$ cat src/rtl/freq_pkg.sv
// Shared encodings and default ratios for the CPU clock divider
// and the clock-health meter that watches it.
package freq_pkg;

    typedef enum logic {
        S_WAIT = 1'b0,
        S_MEAS = 1'b1
    } state_e;

    localparam int DEF_CNT_W      = 16;
    localparam int DEF_EXP_PERIOD = 4;
    localparam int DEF_TOL        = 0;
    localparam int DEF_LOCK_CNT   = 4;
    localparam int DEF_TIMEOUT    = 1024;

endpackage

$ cat src/rtl/sync_edge.sv
// Two-flop synchronizer plus a history flop for rising-edge detection
// of an asynchronous level sampled in the clk domain.
module sync_edge
    import freq_pkg::*;
(
    input  logic clk,
    input  logic rst_n,
    input  logic d_i,
    output logic lvl_o,
    output logic rise_o
);

    logic s1_q, s2_q, s3_q;

    always_ff @(posedge clk or negedge rst_n) begin
        if (!rst_n) begin
            s1_q <= 1'b0;
            s2_q <= 1'b0;
            s3_q <= 1'b0;
        end else begin
            s1_q <= d_i;
            s2_q <= s1_q;
            s3_q <= s2_q;
        end
    end

    assign lvl_o  = s2_q;
    assign rise_o = s2_q & ~s3_q;

endmodule

$ cat src/rtl/freq_meter.sv
// Measures period and high time of a divided clock in clk cycles,
// flags lock against the expected ratio and a missing-edge timeout.
module freq_meter
    import freq_pkg::*;
#(
    parameter int CNT_W      = DEF_CNT_W,
    parameter int EXP_PERIOD = DEF_EXP_PERIOD,
    parameter int TOL        = DEF_TOL,
    parameter int LOCK_CNT   = DEF_LOCK_CNT,
    parameter int TIMEOUT    = DEF_TIMEOUT
) (
    input  logic             clk,
    input  logic             rst_n,
    input  logic             clk_in,
    output logic [CNT_W-1:0] period,
    output logic [CNT_W-1:0] high_time,
    output logic             meas_valid,
    output logic             locked,
    output logic             timeout_err
);

    localparam int MW = $clog2(LOCK_CNT + 1);

    localparam logic [CNT_W-1:0] CNT_MAX  = '1;
    localparam logic [CNT_W-1:0] ONE      = CNT_W'(1);
    localparam logic [CNT_W-1:0] EXP_V    = CNT_W'(EXP_PERIOD);
    localparam logic [CNT_W-1:0] TOL_V    = CNT_W'(TOL);
    localparam logic [CNT_W-1:0] TMO_LAST = CNT_W'(TIMEOUT - 1);
    localparam logic [MW-1:0]    LOCK_V   = MW'(LOCK_CNT);

    logic lvl, rise;

    sync_edge u_sync (
        .clk    (clk),
        .rst_n  (rst_n),
        .d_i    (clk_in),
        .lvl_o  (lvl),
        .rise_o (rise)
    );

    state_e           state_q, state_d;
    logic [CNT_W-1:0] cnt_q, cnt_d;
    logic [CNT_W-1:0] hcnt_q, hcnt_d;
    logic [CNT_W-1:0] period_q, period_d;
    logic [CNT_W-1:0] high_q, high_d;
    logic [MW-1:0]    match_q, match_d;
    logic             meas_q, meas_d;
    logic             locked_q, locked_d;
    logic             tmo_q, tmo_d;

    logic [CNT_W-1:0] period_new, diff;
    logic [CNT_W-1:0] cnt_inc, hcnt_inc;
    logic             match;

    assign period_new = cnt_q + ONE;
    // Unsigned max-min so an under-speed period never wraps into a match.
    assign diff = (period_new >= EXP_V) ? period_new - EXP_V
                                        : EXP_V - period_new;
    assign match = (diff <= TOL_V);

    assign cnt_inc  = (cnt_q == CNT_MAX) ? cnt_q : cnt_q + ONE;
    assign hcnt_inc = (lvl && hcnt_q != CNT_MAX) ? hcnt_q + ONE
                                                 : hcnt_q;

    always_comb begin
        state_d  = state_q;
        cnt_d    = cnt_q;
        hcnt_d   = hcnt_q;
        period_d = period_q;
        high_d   = high_q;
        match_d  = match_q;
        meas_d   = 1'b0;
        locked_d = locked_q;
        tmo_d    = tmo_q;
        case (state_q)
            S_WAIT: begin
                if (rise) begin
                    state_d = S_MEAS;
                    cnt_d   = '0;
                    hcnt_d  = ONE;
                    tmo_d   = 1'b0;
                end
            end
            S_MEAS: begin
                if (rise) begin
                    period_d = period_new;
                    high_d   = hcnt_q;
                    meas_d   = 1'b1;
                    cnt_d    = '0;
                    hcnt_d   = ONE;
                    if (!match) begin
                        match_d = '0;
                    end else if (match_q != LOCK_V) begin
                        match_d = match_q + MW'(1);
                    end
                    locked_d = (match_d == LOCK_V);
                end else if (cnt_q == TMO_LAST) begin
                    state_d  = S_WAIT;
                    tmo_d    = 1'b1;
                    locked_d = 1'b0;
                    match_d  = '0;
                end else begin
                    cnt_d  = cnt_inc;
                    hcnt_d = hcnt_inc;
                end
            end
            default: state_d = S_WAIT;
        endcase
    end

    always_ff @(posedge clk or negedge rst_n) begin
        if (!rst_n) begin
            state_q  <= S_WAIT;
            cnt_q    <= '0;
            hcnt_q   <= '0;
            period_q <= '0;
            high_q   <= '0;
            match_q  <= '0;
            meas_q   <= 1'b0;
            locked_q <= 1'b0;
            tmo_q    <= 1'b0;
        end else begin
            state_q  <= state_d;
            cnt_q    <= cnt_d;
            hcnt_q   <= hcnt_d;
            period_q <= period_d;
            high_q   <= high_d;
            match_q  <= match_d;
            meas_q   <= meas_d;
            locked_q <= locked_d;
            tmo_q    <= tmo_d;
        end
    end

    assign period      = period_q;
    assign high_time   = high_q;
    assign meas_valid  = meas_q;
    assign locked      = locked_q;
    assign timeout_err = tmo_q;

endmodule

$ cat config.mk
export PLATFORM = asap7
export DESIGN_NAME = freq_meter
export DESIGN_NICKNAME = d
export VERILOG_FILES = /design/src/rtl/freq_pkg.sv /design/src/rtl/sync_edge.sv /design/src/rtl/freq_meter.sv
export SDC_FILE = /design/constraint.sdc
export NUM_CORES = 1
export LEC_CHECK = 0
export BUFFER_PORTS_ARGS = -buffer_cell BUFx3_ASAP7_75t_R
export CAP_MARGIN = 10
export CORE_MARGIN = 1
export CORE_UTILIZATION = 25
export CORNER = TC
export CTS_BUF_LIST = BUFx16f_ASAP7_75t_R
export CTS_CLUSTER_DIAMETER = 15
export DETAILED_ROUTE_END_ITERATION = 8
export PLACE_DENSITY = 0.53
export SLEW_MARGIN = 30
export SYNTH_ARGS = -nofsm -noshare
export SYNTH_HDL_FRONTEND = slang
export SYNTH_HIERARCHICAL = 1
export SYNTH_MINIMUM_KEEP_SIZE = 0
export SYNTH_SLANG_ARGS = --single-unit
$ cat constraint.sdc
# times in ps, capacitances in fF
create_clock -name clk -period 470 [get_ports clk]
set_input_delay 94 -clock clk [delete_from_list [all_inputs] [get_ports clk]]
set_output_delay 94 -clock clk [all_outputs]
set_load 2 [all_outputs]
; ---- Word level (Yosys, flattened, before mapping)
; Cells that the tools add are included.
[word_totals]
register_bits = 74
out_inout_bits = 35
elab_cells = 68
[op_classes]
add_sub_neg = 5
n_lt_le_gt_ge = 2
n_eq_ne = 11
muxes = 28
bitwise = 3
n_reduce_logical = 7
[ops]
columns = op, n
row1 = two-way mux 16 bit, 9
row2 = case mux 16 bit (2 select lines), 2
row3 = adder 16 x 1 -> 16 bit (second input constant), 2
row4 = two-way mux 3 bit, 6
row5 = == test 16 x 10 -> 1 bit (second input constant), 1
row6 = == test 16 bit (second input constant), 1
row7 = >= comparator 16 x 3 -> 1 bit (second input constant), 1
row8 = less-or-equal comparator 16 x 1 -> 1 bit (second input constant), 1
row9 = inequality test 16 bit (second input constant), 1
row10 = subtractor 16 x 3 -> 16 bit (second input constant), 1
row11 = subtractor 3 x 16 -> 16 bit (first input constant), 1
row12 = two-way mux 1 bit, 9
row13 = inequality test 3 bit (second input constant), 3
row14 = AND reduction 3 bit, 3
row15 = inequality test 2 bit (second input constant), 2
row16 = case mux 1 bit (2 select lines), 2
row17 = AND reduction 2 bit, 2
row18 = adder 3 x 1 -> 3 bit (second input constant), 1
row19 = == test 3 bit (second input constant), 1
row20 = inequality test 3 x 2 -> 1 bit (second input constant), 1
row21 = inequality test 2 x 1 -> 1 bit (second input constant), 1
row22 = NOT 1 bit, 2
row23 = nonzero test 2 bit, 1
row24 = bitwise AND 1 bit, 1
row25 = logical AND 1 bit, 1

; ---- Depth between registers and ports, before layout
; Gate-level depths: netlist of run 1.
[logic_depth]
ltp_word = 9
ltp_mapped = 8

; ---- Hierarchy
; Netlist of run 1, hierarchy kept.
[by_module_without_submodules]
columns = module, instances, cells_per_inst, area_each_um2, seq_area_each_um2
row1 = freq_meter, 1, 411, 57.504, 26.915
row2 = sync_edge, 1, 7, 1.458, 1.137

; ---- Least setup slack after synthesis of run 1
; No wires, ideal clock.
[synth_path]
kind = flip-flop to flip-flop
from = register cnt_q[3]
to = register cnt_q[1]
setup_time_ps = 20.6
t_arrival_ps = 346.1
required_ps = 449.4
path_slack_ps = 103.2
stages_incl_launch_ff = 8
synth_period_minus_slack_ps = 366.8
path_cell_list = DFFASRHQNx1 -> OR5x1 -> OR3x1 -> OR5x1 -> AO21x1 -> BUFx6f -> AO21x1 -> NAND2x2
[synth_via]
elab_chain_cells = 3
word_cells_on_any_way = 5
[synth_rtl]
columns = item, line_no
row1 = start: declaration, freq_meter.sv:42  ; logic [CNT_W-1:0] cnt_q, cnt_d;
row2 = start signal: assignment, freq_meter.sv:124  ; cnt_q <= cnt_d;
row3 = == test 16 x 10 -> 1 bit / == test 16 bit (equally long branches), "freq_meter.sv:97, freq_meter.sv:61"
row4 = inequality test 3 bit (no source line), --
row5 = AND reduction 3 bit (no source line) *, --
; Every way passes the cells marked *; elsewhere a longest branch is shown, timed or not.
; A chain may end at the register's enable or synchronous reset.

; ---- Final worst setup path of run 1
[layout_path]
from = register cnt_q[7]
to = register cnt_q[1]
; The elaborated chain is that of the path after synthesis.

==> run metrics, run 1 <==
post-synth top area cell=DFFASRHQNx1; synth warn=33; top-count cell post-synth=DFFASRHQNx1; unrepaired setup endpoints after global routing=no; Vias/cell=6.339; # fillers=1038; DR WL/cell=1.848 µm; Synth top area share=47.58%; worst hold endpoint=u_sync/s1_q; share of cells above drive strength 1=23.67%; Final Util=30.86%; gr usage total=4.931%; WL final=1.183 mm; adder-cell share of the synthesized area=0%; Worst slew margin=57.37%; setup violators final=0; Crit Reg-Reg Startpoint=cnt_q[7]; post-synthesis xor/xnor area fraction=2.448%; peak supply drop=2301 µV; largest family of logic cells by synthesized area=simple AND/OR/NAND/NOR gates; post-CTS sizing=0; Synth top cells by count=DFFASRHQNx1 (74), INVx1 (61), AO21x1 (34); Critical Path RT=499 ps; Synth Flop Type=DFFASRHQNx1; M3 Wirelength=599 µm; Syn Area/Cell=0.1411 µm²; startpoint types=flip-flop; Overflow after GRT=0; Fin. Hold Viols=0; FF-to-FF setup slack=53 ps; RD Place Congestion=0.5310; Slew @ Worst Pin=136.4 ps; final setup TNS=0 ps; worst-skew pair later-pin latency=50 ps; first-pass GRT wire length=1.902 mm; number of synthesized register bits=74; Worst Path Max Fanout=11; via count=4057; largest net degree at the start of global routing=32; # nets final=527; Post-Route Skew=5.907 ps; Tmin final=416.8 ps; Root Buffer=BUFx16f; CTS tree=built; Max Freq=2399 MHz; DRC viols=0; io pins=38; worst hold path class=input port to flip-flop; cell area after synthesis=58.96 µm²; Crit Reg-Reg Endpoint=cnt_q[1]; Register-to-Register Path Depth=6; pre-CTS worst setup slack=58.99 ps; CP arrival=446 ps; number of max-cap violations=0; Yosys cell types=31; Seq/Total Area, Yosys=47.58%; setup bufs post-CTS=0; antenna viol nets, final=0; Slew Limit Fails=0; clk slew on worst S/H paths=11 ps; CP startpoint=cnt_q[7]; WL M2=487 µm; vias in the first global route=3691; DR WL M4=73 µm; Synth area leaders=DFFASRHQNx1 (48%), OA21x2 (5.4%), AO21x1 (5.0%); Inserted Clock Buffers=9; Layout area overhead=20.92%; First-pass DRT Iterations=4; antenna fix cells=0; static leakage=52.72 nW; FFs w/ async S/R, synth=100.0%; Cells after Synth=418; hold buffer count at cts=0; simple-gate portion of the synthesized area=21.56%; Worst Hold Launch=clk_in; CP endpoint kind=flip-flop; Rows=56; final period utilization=88.68%; power density over the cells=7226 nW/µm²; CORE AREA=231.1 µm²; starting density of the core=25.52%; critical path class=flip-flop to flip-flop; Die ar.=301.3 µm²; chip width=17.36 µm; highest metal used=M5; DPL Wire Length=824.4 µm; Die H=17.36 µm; Final Worst Setup Slack=53.23 ps; Compound-Gate Fraction of Synth Area=20.25%; H-tree levels=3; worst hold path cell count=1; IO buf count=37; violation count after the first detailed-route iteration=48; status=completed; CTS max path bufs=2; CTS Sinks=74
[worst max path at each step]
stage / endpoint / slack, ps
finish: cnt_q[1] / 53
global placement: cnt_q[1] / 67
detailed placement: cnt_q[1] / 59
CTS: cnt_q[1] / 58
floorplan: cnt_q[1] / 103
global route: cnt_q[1] / 44
[layout make-up]
cell class              count  area (µm²)  share of cell area [%]
flip-flops and latches     74       28.05                   39.35
inverters                  62       2.756                   3.865
multi-input cells         255       26.10                   36.61
repair buffers             48       4.666                   6.544
tie cells                  74       3.237                   4.540
clock buffers               9       2.887                   4.049
clock inverters             6      0.3353                  0.4703
well taps                 112       3.266                   4.581
[through the flow]
| step | power (mW) | instances | hold WS, ps | area [µm²] |
|---|---|---|---|---|
| 2_1_floorplan | 0.2729 | 490 | 46.63 | 62.11 |
| 4_1_cts | 0.5213 | 640 | 45.29 | 71.30 |
| 5_1_grt | 0.5344 | 640 | 42.18 | 71.30 |
| 3_5_place_dp | 0.3066 | 625 | 48.34 | 68.07 |
| 6_report | 0.5152 | 640 | 45.37 | 71.30 |
| 3_3_place_gp | 0.3043 | 623 | 48.14 | 67.43 |
[worst max-delay path, stage by stage, from the launching register on]
cell and delay [ps]:
DFFASRHQNx1 87, OR3x1 53, OR3x1 47, OR5x1 69, AO21x1 74, AO21x1 46, NAND2x2 14
[sequential cells by signal (all words and copies together), names as in the netlist]
| name | flops |
|---|---|
| match_q | 3 |
| locked | 1 |
| u_sync/lvl_o | 1 |
| period | 16 |
| u_sync/s1_q | 1 |
| high_time | 16 |
| state_q | 1 |
| u_sync/s3_q | 1 |
| hcnt_q | 16 |
| cnt_q | 16 |
| timeout_err | 1 |
| meas_valid | 1 |
[cells by family after synthesis]
group,count (synthesis)
compound gates,109
xor+xnor,9
buf+inv,87
flops,74
other cells,2
simple gates,137
[layer usage]
layer | GRT usage [%] | vias up
M4 | 1.842 | 27
M5 | 1.248 | 0
M2 | 11.12 | 2329
M1 | - | 1544
M3 | 9.903 | 157
M6 | 0 | 0
M7 | 0 | -
[placed cells by master (no fill, tap or decap), drive strengths merged]
cell and instances:
OA21 31, OAI22 9, OAI21 13, AO21 34, XNOR2 8, OA211 4
BUF 57, AND5 2, NOR3 4, OR2 11, AND3 25, AOI211 1
OR3 27, AND4 5, XOR2 1, AO221 8, DFFASRHQN 74, NOR2 14
AOI21 6, INV 68, AO32 2, AO211 1, TIEHI 74, AND2 6
OR4 7, NAND2 33, OR5 3
[report_power, final]
group / total, mW / leakage [nW] / internal [mW] / switching (mW)
logic: 0.126 / 36.2 / 0.0629 / 0.0633
clock network: 0.212 / 4.89 / 0.134 / 0.0780
registers: 0.177 / 11.7 / 0.160 / 0.0173
No activity file was read; power rests on OpenSTA's default activity.
==> run 2: changes to the inputs <==
Settings changed: CELL_PAD_IN_SITES_DETAIL_PLACEMENT set to 2, CELL_PAD_IN_SITES_GLOBAL_PLACEMENT set to 2, PLACE_DENSITY 0.53 to 0.66.
==> run 2 against run 1 <==
Non-clock buffer count shrank 1. Flip-flop and latch count is the same. Register-to-register slack gained 23 ps. Clock-buffer cell count is the same. Clock skew grew 0.74 ps. Fmax grew 5.9%. Combinational power is essentially flat. Final cell count shrank 0.31%. Largest cell class unchanged. Largest power group unchanged.
==> run metrics, run 2 (synthesis results as in run 1) <==
status=completed (unchanged); Final Cell Area=71.17 µm² (was 71.30 µm²); dpl cell area=67.40 µm² (was 68.07 µm²); Layout area overhead=20.70% (was 20.92%); # nets final=526 (was 527); Worst slew margin=65.11% (was 57.37%); starting density of the core=25.52% (unchanged); post-CTS sizing=0 (unchanged); Critical Path RT=495 ps (was 499 ps); DR WL/cell=2.102 µm (was 1.848 µm); Register-to-Register Path Depth=6 (unchanged); antenna fix cells=0 (unchanged); Vias/cell=6.592 (was 6.339); CTS Sinks=74 (unchanged); gr usage total=5.669% (was 4.931%); power density over the cells=7257 nW/µm² (was 7226 nW/µm²); Slew @ Worst Pin=111.6 ps (was 136.4 ps); Crit Reg-Reg Endpoint=cnt_q[14] (was cnt_q[1]); Overflow after GRT=0 (unchanged); multi-input logic area=26.10 µm² (unchanged); hold_ws=43.01 ps (was 45.37 ps); Crit Reg-Reg Startpoint=cnt_q[9] (was cnt_q[7]); largest net degree at the start of global routing=65 (was 32); Slew Limit Fails=0 (unchanged); hold buffer count at cts=0 (unchanged); worst-skew pair later-pin latency=51 ps (was 50 ps); Tmin final=393.7 ps (was 416.8 ps); peak supply drop=2293 µV (was 2301 µV); CTS max path bufs=2 (unchanged); Die ar.=301.3 µm² (unchanged); DRC viols=0 (unchanged); IO buf count=37 (unchanged); CTS tree=built (unchanged); Final Worst Setup Slack=76.27 ps (was 53.23 ps); CP endpoint kind=flip-flop (unchanged); chip width=17.36 µm (unchanged); Root Buffer=BUFx16f (unchanged); setup violators final=0 (unchanged); First-pass DRT Iterations=3 (was 4); final period utilization=83.77% (was 88.68%); vias in the first global route=4157 (was 3691); clk slew on worst S/H paths=10 ps (was 11 ps); FF-to-FF setup slack=76 ps (was 53 ps); unrepaired setup endpoints after global routing=no (unchanged); via count=4206 (was 4057); H-tree levels=3 (unchanged); startpoint types=flip-flop (unchanged); Fin. Hold Viols=0 (unchanged); CP arrival=419 ps (was 446 ps); violation count after the first detailed-route iteration=102 (was 48); setup bufs post-CTS=0 (unchanged); number of max-cap violations=0 (unchanged); Reg area=28.05 µm² (unchanged); most frequent cells in the layout=DFFASRHQNx1 (74), TIEHIx1 (74), INVx1 (65) (was DFFASRHQNx1 (74), TIEHIx1 (74), INVx1 (63)); WL final=1.341 mm (was 1.183 mm); critical path class=flip-flop to flip-flop (unchanged); first-pass GRT wire length=2.162 mm (was 1.902 mm); static leakage=52.48 nW (was 52.72 nW); RD Place Congestion=0.5145 (was 0.5310); pre-CTS worst setup slack=79.43 ps (was 58.99 ps); final setup TNS=0 ps (unchanged); Final Util=30.80% (was 30.86%); Max Freq=2540 MHz (was 2399 MHz); Post-Route Skew=6.645 ps (was 5.907 ps); io pins=38 (unchanged); Worst Path Max Fanout=8 (was 11); Inserted Clock Buffers=9 (unchanged); antenna viol nets, final=0 (unchanged); # fillers=1250 (was 1038); worst hold path class=input port to async pin (was input port to flip-flop); CORE AREA=231.1 µm² (unchanged); DPL Wire Length=946.9 µm (was 824.4 µm); Die H=17.36 µm (unchanged); share of cells above drive strength 1=23.00% (was 23.67%); Rows=56 (unchanged)
## run 2: layout make-up
class / instances / area share [%]
tie: 74 / 4.548
inverter: 62 / 3.872
clock buffer: 9 / 4.057
clock inverter: 5 / 0.3278
sequential: 74 / 39.42
tap: 112 / 4.589
timing repair buffer: 47 / 6.515
multi-input combinational: 255 / 36.67
## run 2: per-stage QoR
stage / power, mW / std cells
after floorplan: 0.2729 / 490
after global placement: 0.3062 / 622
after detailed placement: 0.3085 / 622
after CTS: 0.5207 / 636
after global routing: 0.5359 / 638
final: 0.5165 / 638
## run 2: critical path: stages (launching register included)
cell         delay (ps)
DFFASRHQNx1          87
OR4x1                54
OR3x1                43
OR5x1                70
AO21x1               58
BUFx3                41
OAI22x1              15
## run 2: report_power, final
group          internal [mW]  switching (mW)
Combinational         0.0630          0.0652
Sequential             0.160          0.0184
Clock                  0.133          0.0772
Total                  0.356           0.161
## run 2: worst max-delay path by stage
stage	startpoint	end	slack, ps
6_report	cnt_q[9]	cnt_q[14]	76
5_1_grt	cnt_q[7]	cnt_q[14]	64
4_1_cts	cnt_q[7]	cnt_q[14]	78
3_5_place_dp	cnt_q[9]	cnt_q[12]	79
3_3_place_gp	cnt_q[9]	cnt_q[13]	84
2_1_floorplan	cnt_q[3]	cnt_q[1]	103
## run 2: layer usage
metal | up-vias | wire length, µm | GRT usage [%]
M4 | 30 | 64 | 2.102
M3 | 131 | 713 | 12.11
M2 | 2504 | 540 | 12.08
M1 | 1541 | - | -
M6 | 0 | 0 | 0
M5 | 0 | 23 | 1.262
M7 | - | 0 | 0
==> run 3: changes to the inputs <==
Clock period 470 ps to 374 ps, I/O delays scaled along.
==> run 3 against run 2 <==
Routed wire length increased by 1.6%. Clock power up 28%. Core utilization increased by 0.46 points. Final cell count is 2.5% higher. Combinational power up 34%. Largest cell class unchanged. Highest routed layer unchanged.
==> run metrics, run 3 (synthesis results as in run 1) <==
number of max-cap violations=0 (unchanged); Placed Instances=640 (was 622); # nets final=542 (was 526); CORE AREA=231.1 µm² (unchanged); M2 Use GR=12.11% (was 12.08%); antenna fix cells=0 (unchanged); antenna viol nets, final=0 (unchanged); RD Place Congestion=0.5308 (was 0.5145); CP arrival=382 ps (was 419 ps); power density over the cells=9111 nW/µm² (was 7257 nW/µm²); unrepaired setup endpoints after global routing=no (unchanged); IO buf count=37 (unchanged); hold buffer count at cts=0 (unchanged); pre-CTS worst setup slack=14.07 ps (was 79.43 ps); largest net degree at the start of global routing=44 (was 65); worst-skew pair later-pin latency=49 ps (was 51 ps); Pwr Total=0.6581 mW (was 0.5165 mW); Die H=17.36 µm (unchanged); startpoint types=flip-flop (unchanged); Final Worst Setup Slack=16.21 ps (was 76.27 ps); chip width=17.36 µm (unchanged); share of cells above drive strength 1=25.83% (was 23.00%); First-pass DRT Iterations=4 (was 3); via count=4146 (was 4206); Overflow after GRT=0 (unchanged); Fin. Hold Viols=0 (unchanged); Rows=56 (unchanged); final setup TNS=0 ps (unchanged); peak supply drop=3126 µV (was 2293 µV); H-tree levels=3 (unchanged); CTS Sinks=74 (unchanged); Root Buffer=BUFx16f (unchanged); Final Util=31.26% (was 30.80%); setup bufs post-CTS=0 (unchanged); CTS tree=built (unchanged); static leakage=55.09 nW (was 52.48 nW); most used routing layer=M3 (unchanged); Slew @ Worst Pin=143.3 ps (was 111.6 ps); critical path class=flip-flop to flip-flop (unchanged); violation count after the first detailed-route iteration=58 (was 102); most frequent cells in the layout=DFFASRHQNx1 (74), TIEHIx1 (74), INVx1 (62) (was DFFASRHQNx1 (74), TIEHIx1 (74), INVx1 (65)); Max Freq=2795 MHz (was 2540 MHz); vias in the first global route=4326 (was 4157); Die ar.=301.3 µm² (unchanged); post-CTS sizing=0 (unchanged); DRC viols=0 (unchanged); Inserted Clock Buffers=9 (unchanged); GRT M3 Usage=12.84% (was 12.11%); Slew Limit Fails=0 (unchanged); first-pass GRT wire length=2.229 mm (was 2.162 mm); WL final=1.363 mm (was 1.341 mm); starting density of the core=25.52% (unchanged); CTS max path bufs=2 (unchanged); io pins=38 (unchanged); Critical Path RT=399 ps (was 495 ps); M4 usage=2.115% (was 2.102%); status=completed (unchanged); DR WL/cell=2.084 µm (was 2.102 µm); dpl cell area=69.04 µm² (was 67.40 µm²); DPL Wire Length=968.5 µm (was 946.9 µm); Worst slew margin=55.23% (was 65.11%); Post-Route Skew=3.902 ps (was 6.645 ps); worst hold path class=input port to flip-flop (was input port to async pin); final period utilization=95.66% (was 83.77%); Worst Path Max Fanout=6 (was 8); hold_ws=28.42 ps (was 43.01 ps); Tmin final=357.8 ps (was 393.7 ps); Layout area overhead=22.50% (was 20.70%); final std cells w/o fill=654 (was 638); setup violators final=0 (unchanged); clk slew on worst S/H paths=10 ps (about the same); Final Cell Area=72.23 µm² (was 71.17 µm²); gr usage total=5.783% (was 5.669%); Vias/cell=6.339 (was 6.592); CP endpoint kind=flip-flop (unchanged)
-- run 3: cell types whose count changed in the layout (fill, tap and decap cells not counted), sizes merged --
| cell | previous run | this run |
|---|---|---|
| BUF | 56 | 72 |
-- run 3: cell type report --
cell class | instances | area, µm²
flip-flops and latches | 74 | 28.05
tie cells | 74 | 3.237
clock buffers | 9 | 2.887
multi-input cells | 255 | 26.10
clock inverters | 5 | 0.3062
inverters | 62 | 2.756
well taps | 112 | 3.266
repair buffers | 63 | 5.628
fillers | 1251 | 158.8
-- run 3: worst max-delay path, cell delays in order, from the launching register on --
cell and delay (ps):
DFFASRHQNx1 75, OR4x1 51, OR3x1 43, OR5x1 69
AO21x1 45, BUFx3 35, OAI22x1 15
-- run 3: worst paths after layout --
check                             from           end  slack, ps  depth (start not counted)
max                           cnt_q[9]      cnt_q[5]         16                          6
min                             clk_in   u_sync/s1_q         28                          1
max reg2reg                   cnt_q[9]      cnt_q[5]         16                          6
min reg2reg                u_sync/s1_q  u_sync/lvl_o         45                          1
max in group asynchronous        rst_n    period[14]        225                          2
min in group asynchronous        rst_n  high_time[9]         43                          1
-- run 3: power by group --
group          internal [mW]  switching (mW)  total (mW)
clock network          0.168           0.100       0.268
logic                 0.0836          0.0886       0.172
registers              0.201          0.0168       0.218
-- run 3: routing by layer --
layer  vias up  wire, µm
M1        1573         -
M2        2421       533
M3         126       736
M4          26        75
M5           0        17
M6           0         0
M7           -         0
